### src/rtl/axil_regfile_if.sv
// AXI4-Lite bus bundle for axil_regfile: AW, W, B, AR and R channels
// with master and slave views.
interface axil_regfile_if #(
  parameter int ADDRESS_WIDTH = 5,
  parameter int DATA_WIDTH    = 32
);
  logic [ADDRESS_WIDTH-1:0]  awaddr;
  logic [2:0]                awprot;
  logic                      awvalid;
  logic                      awready;
  logic [DATA_WIDTH-1:0]     wdata;
  logic [DATA_WIDTH/8-1:0]   wstrb;
  logic                      wvalid;
  logic                      wready;
  logic [1:0]                bresp;
  logic                      bvalid;
  logic                      bready;
  logic [ADDRESS_WIDTH-1:0]  araddr;
  logic [2:0]                arprot;
  logic                      arvalid;
  logic                      arready;
  logic [DATA_WIDTH-1:0]     rdata;
  logic [1:0]                rresp;
  logic                      rvalid;
  logic                      rready;

  modport master (
    output awaddr, awprot, awvalid, wdata, wstrb, wvalid, bready,
           araddr, arprot, arvalid, rready,
    input  awready, wready, bresp, bvalid, arready, rdata, rresp, rvalid
  );

  modport slave (
    input  awaddr, awprot, awvalid, wdata, wstrb, wvalid, bready,
           araddr, arprot, arvalid, rready,
    output awready, wready, bresp, bvalid, arready, rdata, rresp, rvalid
  );
endinterface

### src/rtl/axil_regfile.sv
// AXI4-Lite register file with independent one-entry AW/W buffers and byte-strobe writes.
// Optional macro AXIL_REGFILE_SLVERR_EN: out-of-range accesses answer SLVERR instead of OKAY.
module axil_regfile #(
  parameter int DATA_WIDTH    = 32,
  parameter int NUM_REGS      = 8,
  parameter int ADDRESS_WIDTH = 5
) (
  input  logic                           axi_aclk_in,
  input  logic                           axi_aresetn_in,
  axil_regfile_if.slave                  s_axil,
  output logic [NUM_REGS*DATA_WIDTH-1:0] regs_out,
  output logic [NUM_REGS-1:0]            reg_wr_pulse_out
);
  localparam int STRBW = DATA_WIDTH / 8;
  localparam int LSB   = $clog2(STRBW);
  localparam int IDXW  = ADDRESS_WIDTH - LSB;
`ifdef AXIL_REGFILE_SLVERR_EN
  localparam logic [1:0] ERR_RESP = 2'b10;
`else
  localparam logic [1:0] ERR_RESP = 2'b00;
`endif

  logic                     r_aw_full;
  logic [ADDRESS_WIDTH-1:0] r_aw_addr;
  logic                     r_w_full;
  logic [DATA_WIDTH-1:0]    r_w_data;
  logic [STRBW-1:0]         r_w_strb;
  logic                     r_bvalid;
  logic [1:0]               r_bresp;
  logic                     r_rvalid;
  logic [DATA_WIDTH-1:0]    r_rdata;
  logic [1:0]               r_rresp;
  logic [DATA_WIDTH-1:0]    r_regs [NUM_REGS];
  logic [NUM_REGS-1:0]      r_pulse;

  logic                     w_aw_hs;
  logic                     w_w_hs;
  logic                     w_ar_hs;
  logic                     w_commit;
  logic [ADDRESS_WIDTH-1:0] w_wr_addr;
  logic [DATA_WIDTH-1:0]    w_wr_data;
  logic [STRBW-1:0]         w_wr_strb;
  logic [IDXW-1:0]          w_wr_idx;
  logic [IDXW-1:0]          w_rd_idx;
  logic                     w_wr_hit;
  logic                     w_rd_hit;
  logic [DATA_WIDTH-1:0]    w_rd_val;
  logic                     w_unused;

  assign s_axil.awready   = !r_aw_full;
  assign s_axil.wready    = !r_w_full;
  assign s_axil.arready   = !r_rvalid || s_axil.rready;
  assign s_axil.bvalid    = r_bvalid;
  assign s_axil.bresp     = r_bresp;
  assign s_axil.rvalid    = r_rvalid;
  assign s_axil.rdata     = r_rdata;
  assign s_axil.rresp     = r_rresp;
  assign reg_wr_pulse_out = r_pulse;

  assign w_unused = ^{s_axil.awprot, s_axil.arprot, w_wr_addr[LSB-1:0], s_axil.araddr[LSB-1:0]};

  // Write path: a buffered entry takes priority over the live channel.
  always_comb begin
    w_aw_hs   = s_axil.awvalid && !r_aw_full;
    w_w_hs    = s_axil.wvalid && !r_w_full;
    w_ar_hs   = s_axil.arvalid && s_axil.arready;
    w_wr_addr = r_aw_full ? r_aw_addr : s_axil.awaddr;
    w_wr_data = r_w_full ? r_w_data : s_axil.wdata;
    w_wr_strb = r_w_full ? r_w_strb : s_axil.wstrb;
    w_commit  = (r_aw_full || w_aw_hs) && (r_w_full || w_w_hs) && (!r_bvalid || s_axil.bready);
    w_wr_idx  = w_wr_addr[ADDRESS_WIDTH-1:LSB];
    w_rd_idx  = s_axil.araddr[ADDRESS_WIDTH-1:LSB];
    w_wr_hit  = ({1'b0, w_wr_idx} < (IDXW+1)'(NUM_REGS));
    w_rd_hit  = ({1'b0, w_rd_idx} < (IDXW+1)'(NUM_REGS));
  end

  // Read mux; out-of-range indices fall through to zero.
  always_comb begin
    w_rd_val = {DATA_WIDTH{1'b0}};
    for (int i = 0; i < NUM_REGS; i++) begin
      if (w_rd_idx == IDXW'(i)) begin
        w_rd_val = r_regs[i];
      end else begin
        w_rd_val = w_rd_val;
      end
    end
  end

  // Flatten the register array onto the local-logic bus.
  always_comb begin
    regs_out = {(NUM_REGS*DATA_WIDTH){1'b0}};
    for (int i = 0; i < NUM_REGS; i++) begin
      regs_out[i*DATA_WIDTH +: DATA_WIDTH] = r_regs[i];
    end
  end

  // Buffers, response channels, register storage and write pulses.
  always_ff @(posedge axi_aclk_in) begin
    if (!axi_aresetn_in) begin
      r_aw_full <= 1'b0;
      r_aw_addr <= {ADDRESS_WIDTH{1'b0}};
      r_w_full  <= 1'b0;
      r_w_data  <= {DATA_WIDTH{1'b0}};
      r_w_strb  <= {STRBW{1'b0}};
      r_bvalid  <= 1'b0;
      r_bresp   <= 2'b00;
      r_rvalid  <= 1'b0;
      r_rdata   <= {DATA_WIDTH{1'b0}};
      r_rresp   <= 2'b00;
      r_pulse   <= {NUM_REGS{1'b0}};
      for (int i = 0; i < NUM_REGS; i++) begin
        r_regs[i] <= {DATA_WIDTH{1'b0}};
      end
    end else begin
      if (w_commit) begin
        r_aw_full <= 1'b0;
        r_w_full  <= 1'b0;
      end else begin
        if (w_aw_hs) begin
          r_aw_full <= 1'b1;
          r_aw_addr <= s_axil.awaddr;
        end
        if (w_w_hs) begin
          r_w_full <= 1'b1;
          r_w_data <= s_axil.wdata;
          r_w_strb <= s_axil.wstrb;
        end
      end

      if (w_commit) begin
        r_bvalid <= 1'b1;
        r_bresp  <= w_wr_hit ? 2'b00 : ERR_RESP;
      end else if (s_axil.bready) begin
        r_bvalid <= 1'b0;
      end

      if (w_ar_hs) begin
        r_rvalid <= 1'b1;
        r_rdata  <= w_rd_val;
        r_rresp  <= w_rd_hit ? 2'b00 : ERR_RESP;
      end else if (s_axil.rready) begin
        r_rvalid <= 1'b0;
      end

      for (int i = 0; i < NUM_REGS; i++) begin
        r_pulse[i] <= w_commit && w_wr_hit && (w_wr_idx == IDXW'(i));
        for (int k = 0; k < STRBW; k++) begin
          if (w_commit && w_wr_hit && (w_wr_idx == IDXW'(i)) && w_wr_strb[k]) begin
            r_regs[i][8*k +: 8] <= w_wr_data[8*k +: 8];
          end
        end
      end
    end
  end
endmodule

### src/flat_wrapper.sv
// flat-port wrapper written by rule: the top's interface ports become plain ports
module axil_regfile_flat 
#(
  parameter int DATA_WIDTH    = 32,
  parameter int NUM_REGS      = 8,
  parameter int ADDRESS_WIDTH = 5
)
  (axi_aclk_in, axi_aresetn_in, regs_out, reg_wr_pulse_out, s_axil_awaddr, s_axil_awprot, s_axil_awvalid, s_axil_wdata, s_axil_wstrb, s_axil_wvalid, s_axil_bready, s_axil_araddr, s_axil_arprot, s_axil_arvalid, s_axil_rready, s_axil_awready, s_axil_wready, s_axil_bresp, s_axil_bvalid, s_axil_arready, s_axil_rdata, s_axil_rresp, s_axil_rvalid);
  axil_regfile_if #(.ADDRESS_WIDTH(ADDRESS_WIDTH), .DATA_WIDTH(DATA_WIDTH)) s_axil_i ();
  input  logic axi_aclk_in;
  input  logic axi_aresetn_in;
  output logic [NUM_REGS*DATA_WIDTH-1:0] regs_out;
  output logic [NUM_REGS-1:0] reg_wr_pulse_out;
  input wire logic [$bits(s_axil_i.awaddr)-1:0] s_axil_awaddr;
  input wire logic [$bits(s_axil_i.awprot)-1:0] s_axil_awprot;
  input wire logic [$bits(s_axil_i.awvalid)-1:0] s_axil_awvalid;
  input wire logic [$bits(s_axil_i.wdata)-1:0] s_axil_wdata;
  input wire logic [$bits(s_axil_i.wstrb)-1:0] s_axil_wstrb;
  input wire logic [$bits(s_axil_i.wvalid)-1:0] s_axil_wvalid;
  input wire logic [$bits(s_axil_i.bready)-1:0] s_axil_bready;
  input wire logic [$bits(s_axil_i.araddr)-1:0] s_axil_araddr;
  input wire logic [$bits(s_axil_i.arprot)-1:0] s_axil_arprot;
  input wire logic [$bits(s_axil_i.arvalid)-1:0] s_axil_arvalid;
  input wire logic [$bits(s_axil_i.rready)-1:0] s_axil_rready;
  output wire logic [$bits(s_axil_i.awready)-1:0] s_axil_awready;
  output wire logic [$bits(s_axil_i.wready)-1:0] s_axil_wready;
  output wire logic [$bits(s_axil_i.bresp)-1:0] s_axil_bresp;
  output wire logic [$bits(s_axil_i.bvalid)-1:0] s_axil_bvalid;
  output wire logic [$bits(s_axil_i.arready)-1:0] s_axil_arready;
  output wire logic [$bits(s_axil_i.rdata)-1:0] s_axil_rdata;
  output wire logic [$bits(s_axil_i.rresp)-1:0] s_axil_rresp;
  output wire logic [$bits(s_axil_i.rvalid)-1:0] s_axil_rvalid;
  assign s_axil_i.awaddr = s_axil_awaddr;
  assign s_axil_i.awprot = s_axil_awprot;
  assign s_axil_i.awvalid = s_axil_awvalid;
  assign s_axil_i.wdata = s_axil_wdata;
  assign s_axil_i.wstrb = s_axil_wstrb;
  assign s_axil_i.wvalid = s_axil_wvalid;
  assign s_axil_i.bready = s_axil_bready;
  assign s_axil_i.araddr = s_axil_araddr;
  assign s_axil_i.arprot = s_axil_arprot;
  assign s_axil_i.arvalid = s_axil_arvalid;
  assign s_axil_i.rready = s_axil_rready;
  assign s_axil_awready = s_axil_i.awready;
  assign s_axil_wready = s_axil_i.wready;
  assign s_axil_bresp = s_axil_i.bresp;
  assign s_axil_bvalid = s_axil_i.bvalid;
  assign s_axil_arready = s_axil_i.arready;
  assign s_axil_rdata = s_axil_i.rdata;
  assign s_axil_rresp = s_axil_i.rresp;
  assign s_axil_rvalid = s_axil_i.rvalid;
  axil_regfile #(.DATA_WIDTH(DATA_WIDTH), .NUM_REGS(NUM_REGS), .ADDRESS_WIDTH(ADDRESS_WIDTH)) u_core (.axi_aclk_in(axi_aclk_in), .axi_aresetn_in(axi_aresetn_in), .s_axil(s_axil_i), .regs_out(regs_out), .reg_wr_pulse_out(reg_wr_pulse_out));
endmodule
### config.mk
export PLATFORM = ihp-sg13g2
export DESIGN_NAME = axil_regfile_flat
export DESIGN_NICKNAME = d
export VERILOG_FILES = /design/src/rtl/axil_regfile_if.sv /design/src/rtl/axil_regfile.sv /design/src/flat_wrapper.sv
export SDC_FILE = /design/constraint.sdc
export NUM_CORES = 1
export LEC_CHECK = 0
export ABC_AREA = 1
export BUFFER_PORTS_ARGS = -buffer_cell sg13g2_buf_2
export CAP_MARGIN = 20
export CELL_PAD_IN_SITES_DETAIL_PLACEMENT = 2
export CELL_PAD_IN_SITES_GLOBAL_PLACEMENT = 2
export CORE_UTILIZATION = 37
export DETAILED_ROUTE_END_ITERATION = 8
export PLACE_DENSITY = 0.84
export REMOVE_ABC_BUFFERS = 1
export SYNTH_ARGS = -nofsm -noshare
export SYNTH_HDL_FRONTEND = slang
export SYNTH_SLANG_ARGS = --single-unit
### constraint.sdc
create_clock -name axi_aclk_in -period 1.4 [get_ports axi_aclk_in]
set_input_delay 0.14 -clock axi_aclk_in [delete_from_list [all_inputs] [get_ports axi_aclk_in]]
set_output_delay 0.14 -clock axi_aclk_in [all_outputs]
set_load 0.02 [all_outputs]
# After elaboration in Yosys (flattened, before gate mapping)

Memories as Yosys holds them, arrays and structs flattened.
Cells that the tools add are included.
W data, S select, Z words.

Bits in registers: 85
Memory bits (writable): 256
Input port bits: 59
Output and inout bits: 305
Logic and storage cells: 262
Memories kept: 1

Eq/ne operators: 14
Multiplexer cells: 144
Bitwise logic cells: 34
Reductions and logical operators: 60

Memories:

| memory        | words | bits a word | read ports | clocked after Yosys merged registers in | write ports | line               | text |
|---|---|---|---|---|---|---|---|
| u_core.r_regs | 8     | 32          | 8          | 0                                       | 8           | axil_regfile.sv:33 | `logic [DATA_WIDTH-1:0] r_regs [NUM_REGS];` |

Operators with widths:

| operator             | number |
|---|---|
| $mux W32             | 9 |
| $mux W8              | 32 |
| $mux W1              | 101 |
| $logic_and A1 B1 Y1  | 45 |
| $or A1 B1 Y1         | 32 |
| $eq A3 B3 Y1 const B | 8 |
| $eq A3 B2 Y1 const B | 4 |
| $eq A3 B1 Y1 const B | 2 |
| $logic_not A3 Y1     | 2 |
| $mux W5              | 1 |
| $logic_not A1 Y1     | 4 |
| $logic_or A1 B1 Y1   | 4 |
| $mux W4              | 1 |
| $reduce_and A2 Y1    | 2 |
| $reduce_bool A2 Y1   | 2 |
| $not A1 Y1           | 2 |
| $reduce_or A2 Y1     | 1 |

# Logic depth before layout (Yosys ltp)

Gate-level depths: netlist of the first run.

Depth after elaboration: 11
Gate-level depth with buffers: 12
Gate-level depth less buffers: 9

# Worst setup path before layout of the first run

Ideal clock, no wire load.

Path kind: reg2reg
Start point: reg u_core.r_aw_full
End point: mem u_core.r_regs[6][6] (netlist: u_core.r_regs[0][198])
Setup time: 0.118 ns
Arrival time: 0.988 ns
Required time: 1.282 ns
Setup slack: 0.293 ns
Stages on the path, launching flop included: 11
Path buffers: 4
Clock period less this slack: 1.107 ns
Path through: dfrbpq_1 > buf_8 > nor2_2 > nand2b_2 > nor2_1 > buf_8 > nor2b_2 > buf_8 > buf_16 > nand3_1 > nand2_1

RTL lines:

| item                   | line                | text |
|---|---|---|
| start, declared        | axil_regfile.sv:23  | `logic r_aw_full;` |
| start signal, assigned | axil_regfile.sv:100 | `r_aw_full <= 1'b0;` |
| start signal, assigned | axil_regfile.sv:116 | `r_aw_full <= 1'b0;` |
| start signal, assigned | axil_regfile.sv:120 | `r_aw_full <= 1'b1;` |
| end, declared          | axil_regfile.sv:33  |  |

==> impl_metrics.toml, run 1 <==
[run_status]
outcome = "finished, final reports clean"

[yosys]
synth_commonest_cells = "nand3_1, dfrbpq_1, nand2_1"
yosysUniqueCellTypes = 32
ys_top_cells_by_area = "dfrbpq_1, nand3_1, nand2_2, nand2_1, a21oi_1"
synth.ff_latch_count = 339
synthesis.area_um2 = 33910
yosysTopAreaCellShare = 0.4897
yosysWarnings = 1
synth_top_area_cell = "dfrbpq_1"
ys_seq_area_frac = 0.4897
synthFlopType = "dfrbpq_1"
syn_avg_cell_area_um2 = 15.51
synth.most_common_cell = "nand3_1"
synthCells = 2187

[floorplan]
nWellTaps = 0
io_pins = 364
core_area_um2 = 90300
placementRows = 79
start_util = 0.3755
die_w_um = 337.8
chipHeight_um = 337.8
die-area_um2 = 114100

[route]
dr.pass1.iters = 5
ant_nets = 0
via_per_inst = 5.721
first_iter_violations = 896
wl_per_cell_um = 37.85
drc = 0
routed_wl_mm = 115.7
dr_total_vias = 17490

[final_layout]
fin_nets = 3112
drive_above_1_share = 0.2954
area_growth_pct = 27.92
n_antenna_cell = 0

[pwr]
ir_drop_mv = 27.69
leakagePower_nw = 3144
power_density_nw_per_um2 = 570.5

[timing]
fin_tns_setup_ps = 0
worst_slew_pin_slew_ps = 381.2
holdWs_ps = 77.74
setup_violations = 0
max-slew-margin-rel = 0.8480
fin_skew_ps = 6.604
fin_ws_ps = 14.08
fin_crit_ps = 1386
rsz0062_at_grt = "yes"
drv_fanout = 0
max_freq_ghz = 0.7215
period_share = 0.9899
final_hold_viol_count = 0
slew_viol_final = 0

[worst_setup_path]
path_cells = "buf_8, nor2_2, nand2b_2, nor2_2, buf_8, nand3_1, buf_2, buf_16, inv_16, nand2_2, nand2_2"
cpLargestDelayFamily = "simple AND/OR/NAND/NOR gates"
r2r_start = "u_core.r_aw_full"
critPathArrivalTime_ps = 1550
crit_slowest_cell = "dfrbpq_2"
setup.worst_path.start = "u_core.r_aw_full"
cpPeakStageDelay_ps = 220
worstPathRequired_ps = 1570
worst-path-buf-inv = 5
end_kind = "flop"
start_kind = "flop"
crit_fanout = 8
crit_type = "flop to flop"

[job]
drv_cap = 0

[placement]
gp_congestion = 0.5226
numPortBuffers = 349
place_ws_ps = -115.3
hpwl_mm = 89.64

[clock_network]
holdBufCountCts = 0
clk_latency_ps = 290
clockBufferDepth = 3
clock_sinks = 339
root_buffer = "buf_16"
numCtsBuffers = 52
cts_tree = "done"
path_clk_slew_ps = 30
h-tree-depth = 3

[global_route]
grt_pass1_vias = 18560
antenna_found_initial = 0
gr-total-overflow = 0
grt_start_max_net_pins = 9
grt_pass1_wl_mm = 162.5
grt.total_usage = 0.1285

[worst_hold_path]
min_path_type = "input pin to flop"
min-delay-start = "s_axil_wdata[7]"
==> metal layers <==
layer   vias to the layer above  wire length (µm)  global-route usage
Metal2                     8419             62970              0.3229
Metal1                     8751                 -                   -
Metal3                      320             49480              0.1987
Metal4                        0              3249            0.003778
Metal5                        -                 0                   0
==> cells by family after synthesis <==
group	after synthesis	synth area share
DFF	339	0.4897
other	2	0.0004280
AOI/OAI and AO/OA	225	0.06131
and+or+nand+nor	1277	0.3343
buffers and inverters	344	0.1142
==> worst register-to-register path: stages, from the launching register on <==
cell and delay, ps:
dfrbpq_2 220, buf_8 100, nor2_2 50, nand2b_2 140, nor2_2 160, buf_8 130, nand3_1 110, buf_2 130
buf_16 90, inv_16 40, nand2_2 50, nand2_2 40
==> cell type report <==
| type | count | area (µm²) |
|---|---|---|
| fillers | 5951 | 46920 |
| flip-flops and latches | 339 | 16610 |
| multi-input cells | 1502 | 13450 |
| repair buffers | 643 | 6789 |
| clock buffers | 58 | 2631 |
| tie cells | 343 | 2489 |
| inverters | 172 | 1406 |
==> layout by cell type, fill, tap and decap left out, types with 2 or more instances in the layout <==
| cell type | count |
|---|---|
| a22oi_1 | 2 |
| nand2_2 | 255 |
| tielo | 4 |
| dfrbpq_2 | 2 |
| buf_1 | 140 |
| and3_1 | 4 |
| nand2b_2 | 2 |
| buf_4 | 41 |
| buf_16 | 66 |
| nand2b_1 | 2 |
| o21ai_1 | 104 |
| nor2_1 | 121 |
| inv_8 | 8 |
| a21oi_2 | 3 |
| nor2b_1 | 79 |
| tiehi | 339 |
| nor2_2 | 13 |
| buf_2 | 406 |
| nor3_1 | 30 |
| inv_16 | 10 |
| nor2b_2 | 6 |
| buf_8 | 48 |
| a21oi_1 | 108 |
| and2_1 | 7 |
| inv_4 | 2 |
| a21o_1 | 8 |
| inv_1 | 115 |
| nor3_2 | 4 |
| nand3_1 | 440 |
| dfrbpq_1 | 337 |
| inv_2 | 37 |
| nand2_1 | 313 |
==> path summary, 6_finish.rpt <==
kind	slack [ps]	cells after the start	end
setup / recovery	10	11	u_core.r_regs[0][50]
hold / removal	80	3	u_core.r_w_data[7]
hold reg to reg	290	2	u_core.r_w_data[11]
setup reg to reg	10	11	u_core.r_regs[0][50]
==> where the power goes <==
group	switching [mW]	total, mW	internal, mW
Clock	3.21	9.23	6.02
Sequential	0.121	13.6	13.4
Combinational	1.33	1.95	0.615
==> per-stage QoR <==
stage / util / cell area, µm² / power, mW / cells
floorplan: - / 33920 / 14.45 / 2356
global placement: 0.4401 / 39740 / 15.37 / 2970
detailed placement: 0.4401 / 39740 / 15.44 / 2970
CTS: 0.4721 / 42630 / 24.63 / 3042
global route: 0.4804 / 43380 / 25.33 / 3057
finish: 0.4804 / 43380 / 24.75 / 3057
==> sequential cells by signal, summed over array words and instances, names as in the netlist, 3 cells and up <==
signal,cells
u_core.r_w_strb,4
u_core.r_w_data,32
u_core.r_regs,256
u_core.reg_wr_pulse_out,8
u_core.s_axil.rdata,32
u_core.r_aw_addr,3
==> what timing repair did <==
item                                   in CTS  in global routing
setup buffers                              14                 15
endpoints found under the hold margin       0                  0
resized for setup                          12                 74
pin swaps                                   6                 27
setup endpoints to repair                 185                267
Note: power is estimated with default switching activity, not from simulation.
==> run 2, diff against run 1 <==
--- a/config.mk
+++ b/config.mk
@@ -5,12 +5,11 @@
 export SDC_FILE = /design/constraint.sdc
 export NUM_CORES = 1
 export LEC_CHECK = 0
-export ABC_AREA = 1
 export BUFFER_PORTS_ARGS = -buffer_cell sg13g2_buf_2
 export CAP_MARGIN = 20
 export CELL_PAD_IN_SITES_DETAIL_PLACEMENT = 2
 export CELL_PAD_IN_SITES_GLOBAL_PLACEMENT = 2
-export CORE_UTILIZATION = 37
+export CORE_UTILIZATION = 39
 export DETAILED_ROUTE_END_ITERATION = 8
 export PLACE_DENSITY = 0.84
 export REMOVE_ABC_BUFFERS = 1
==> run 2 against run 1 <==
Net effect:
- setup slack gained 33 ps
- final cell count shrank 21%
- critical path depth down 2
- register-to-register slack better by 30 ps
- critical path type unchanged
- utilization rose by 2.4 points
- global-route usage is 0.72 points lower
- fmax rose by 2.5%
==> impl_metrics.toml, run 2 <==
[final_layout]
regMostFlops = "u_core.r_regs"
final_area_um2 = 40790
area_growth_pct = 28.21
fin_nets = 2482
drive_above_1_share = 0.2250
final_common_cell = "buf_2"
postLayoutCoreUtil = 0.5046
largest_register_ffs = 256
n_antenna_cell = 0
final_cell_mix = "buf_2, tiehi, dfrbpq_1"

[worst_setup_path]
worst-path-buf-inv = 4
path_cells = "buf_4, and3_1, a21o_1, buf_8, nand3_1, buf_8, buf_2, nand2b_1, a21oi_1"
crit_type = "flop to flop"
cpPeakStageDelay_ps = 210
cpLargestDelayFamily = "buffers and inverters"
crit_top_cell = "buf_8"
crit_slowest_cell = "dfrbpq_2"
end_kind = "flop"
crit_fanout = 7
worstPathRequired_ps = 1550
start_kind = "flop"
critPathArrivalTime_ps = 1500

[route]
routed_wl_mm = 97.22
drt-metal2-wl_mm = 53.12
wl_metal4_mm = 1.921
dr.pass1.iters = 4
via_per_inst = 5.911
dr_total_vias = 14350
route.metal3.wl_mm = 42.12
first_iter_violations = 804
wl_per_cell_um = 40.06
drc = 0
ant_nets = 0

[yosys]
synth.most_common_cell = "dfrbpq_1"
syn_avg_cell_area_um2 = 19.53
synth_commonest_cells = "dfrbpq_1, mux2_1, and2_1"
synth.ff_latch_count = 339
ys_seq_area_frac = 0.5220
synthFlopType = "dfrbpq_1"
yosysTopAreaCellShare = 0.5220
yosysUniqueCellTypes = 31
ys_top_cells_by_area = "dfrbpq_1, mux2_1, and2_1, a21oi_1, nand2b_1"
yosysWarnings = 1
synth_top_area_cell = "dfrbpq_1"
synthCells = 1629
synthesis.area_um2 = 31810

[floorplan]
nWellTaps = 0
placementRows = 75
io_pins = 364
start_util = 0.3936
die-area_um2 = 102800
core_area_um2 = 80830
chipHeight_um = 320.6
die_w_um = 320.6

[global_route]
grt_start_max_net_pins = 9
use_metal4 = 0.0007875
grt_pass1_wl_mm = 138.3
antenna_found_initial = 0
gr-total-overflow = 0
grt_pass1_vias = 15490
grt.total_usage = 0.1212
top_usage_layer = "Metal2"
grt_use_metal3 = 0.1887
use_metal2 = 0.3067

[timing]
slew_viol_final = 0
max_freq_ghz = 0.7393
fin_ws_ps = 47.35
fin_crit_ps = 1353
max-slew-margin-rel = 0.8746
rsz0062_at_grt = "yes"
setup_violations = 0
final_hold_viol_count = 0
drv_fanout = 0
worst_slew_pin_slew_ps = 314.4
period_share = 0.9662
fin_skew_ps = 6.820

[clock_network]
root_buffer = "buf_16"
h-tree-depth = 3
clk_latency_ps = 280
numCtsBuffers = 52
clockBufferDepth = 3
clock_sinks = 339
path_clk_slew_ps = 30
cts_tree = "done"

[run_status]
outcome = "finished, final reports clean"

[pwr]
power_density_nw_per_um2 = 598.3
p_seq_frac = 0.553
share_comb_of_total_power = 0.071
pwr-share-clk = 0.376
p_int_mw = 20.09
ir_drop_mv = 12.42
leakagePower_nw = 2726
switching_share = 0.1766
power_mw = 24.40
p_switching_mw = 4.309

[placement]
numPortBuffers = 349
place_ws_ps = -90.35
gp_congestion = 0.5555
hpwl_mm = 75.51
placed_cell_area_um2 = 37830

[worst_hold_path]
min_path_type = "input pin to flop"

[job]
drv_cap = 0
[run 2: cell count changes after synthesis, moves of 43 or more]
cell / delta
a22oi_1: +48
nand2_2: -255
nand3_1: -426
nand2b_1: +78
nor2_1: -101
and2_1: +236
nand2_1: -233
nor2b_1: -61
buf_1: +43
inv_1: -86
mux2_1: +302
o21ai_1: -47
[run 2: power groups by stage]
stage / clock, mW / sequential (mW) / combinational, mW
2_1_floorplan: 0 / 13.7 / 0.731
3_3_place_gp: 0 / 13.6 / 1.64
3_5_place_dp: 0 / 13.6 / 1.68
4_1_cts: 9.18 / 13.5 / 1.70
5_1_grt: 9.53 / 13.5 / 1.89
6_report: 9.16 / 13.5 / 1.74
[run 2: stage by stage]
step	instances	hold slack [ps]	TNS, ps
final	2427	60.10	0
after global routing	2427	32.36	-358.5
after CTS	2417	12.13	0
after detailed placement	2357	312.0	-1774
after global placement	2357	300.4	-292.1
after floorplan	1781	226.5	-118370
[run 2: layout make-up]
class	instances	area [µm²]
fillers	4955	40040
flip-flops and latches	339	16610
multi-input cells	1067	13100
repair buffers	588	5779
clock buffers	58	2631
tie cells	343	2489
inverters	32	177.8
[run 2: logic make-up after synthesis]
group,synth area share
AND/OR/NAND/NOR,0.1383
flip-flops,0.5220
multiplexers,0.1920
AO/OA/AOI/OAI,0.07939
buffers and inverters,0.06776
other,0.0004563
[run 2: worst min-delay path, stage by stage]
cell	delay [ps]
buf_2	70
inv_1	40
a21oi_1	50
[run 2: final timing paths]
| kind | startpoint | endpoint | slack (ps) | depth (start not counted) |
|---|---|---|---|---|
| max | u_core.r_aw_full | u_core.r_regs[0][232] | 50 | 9 |
| min | s_axil_arvalid | u_core.s_axil.rvalid | 60 | 3 |
| max reg2reg | u_core.r_aw_full | u_core.r_regs[0][232] | 50 | 9 |
| min reg2reg | u_core.r_regs[0][230] | u_core.r_regs[0][230] | 320 | 2 |
[run 2: repair_timing]
item | CTS | global route
resized for setup | 13 | 43
hold buffers | 0 | 0
pin swaps | 1 | 10
setup buffers | 2 | 11
setup endpoints to repair | 63 | 225
[run 2: metal layers]
metal | vias up | part of all wire
Metal5 | - | 0.00055
Metal3 | 244 | 0.43
Metal4 | 5 | 0.020
Metal1 | 7112 | -
Metal2 | 6986 | 0.55
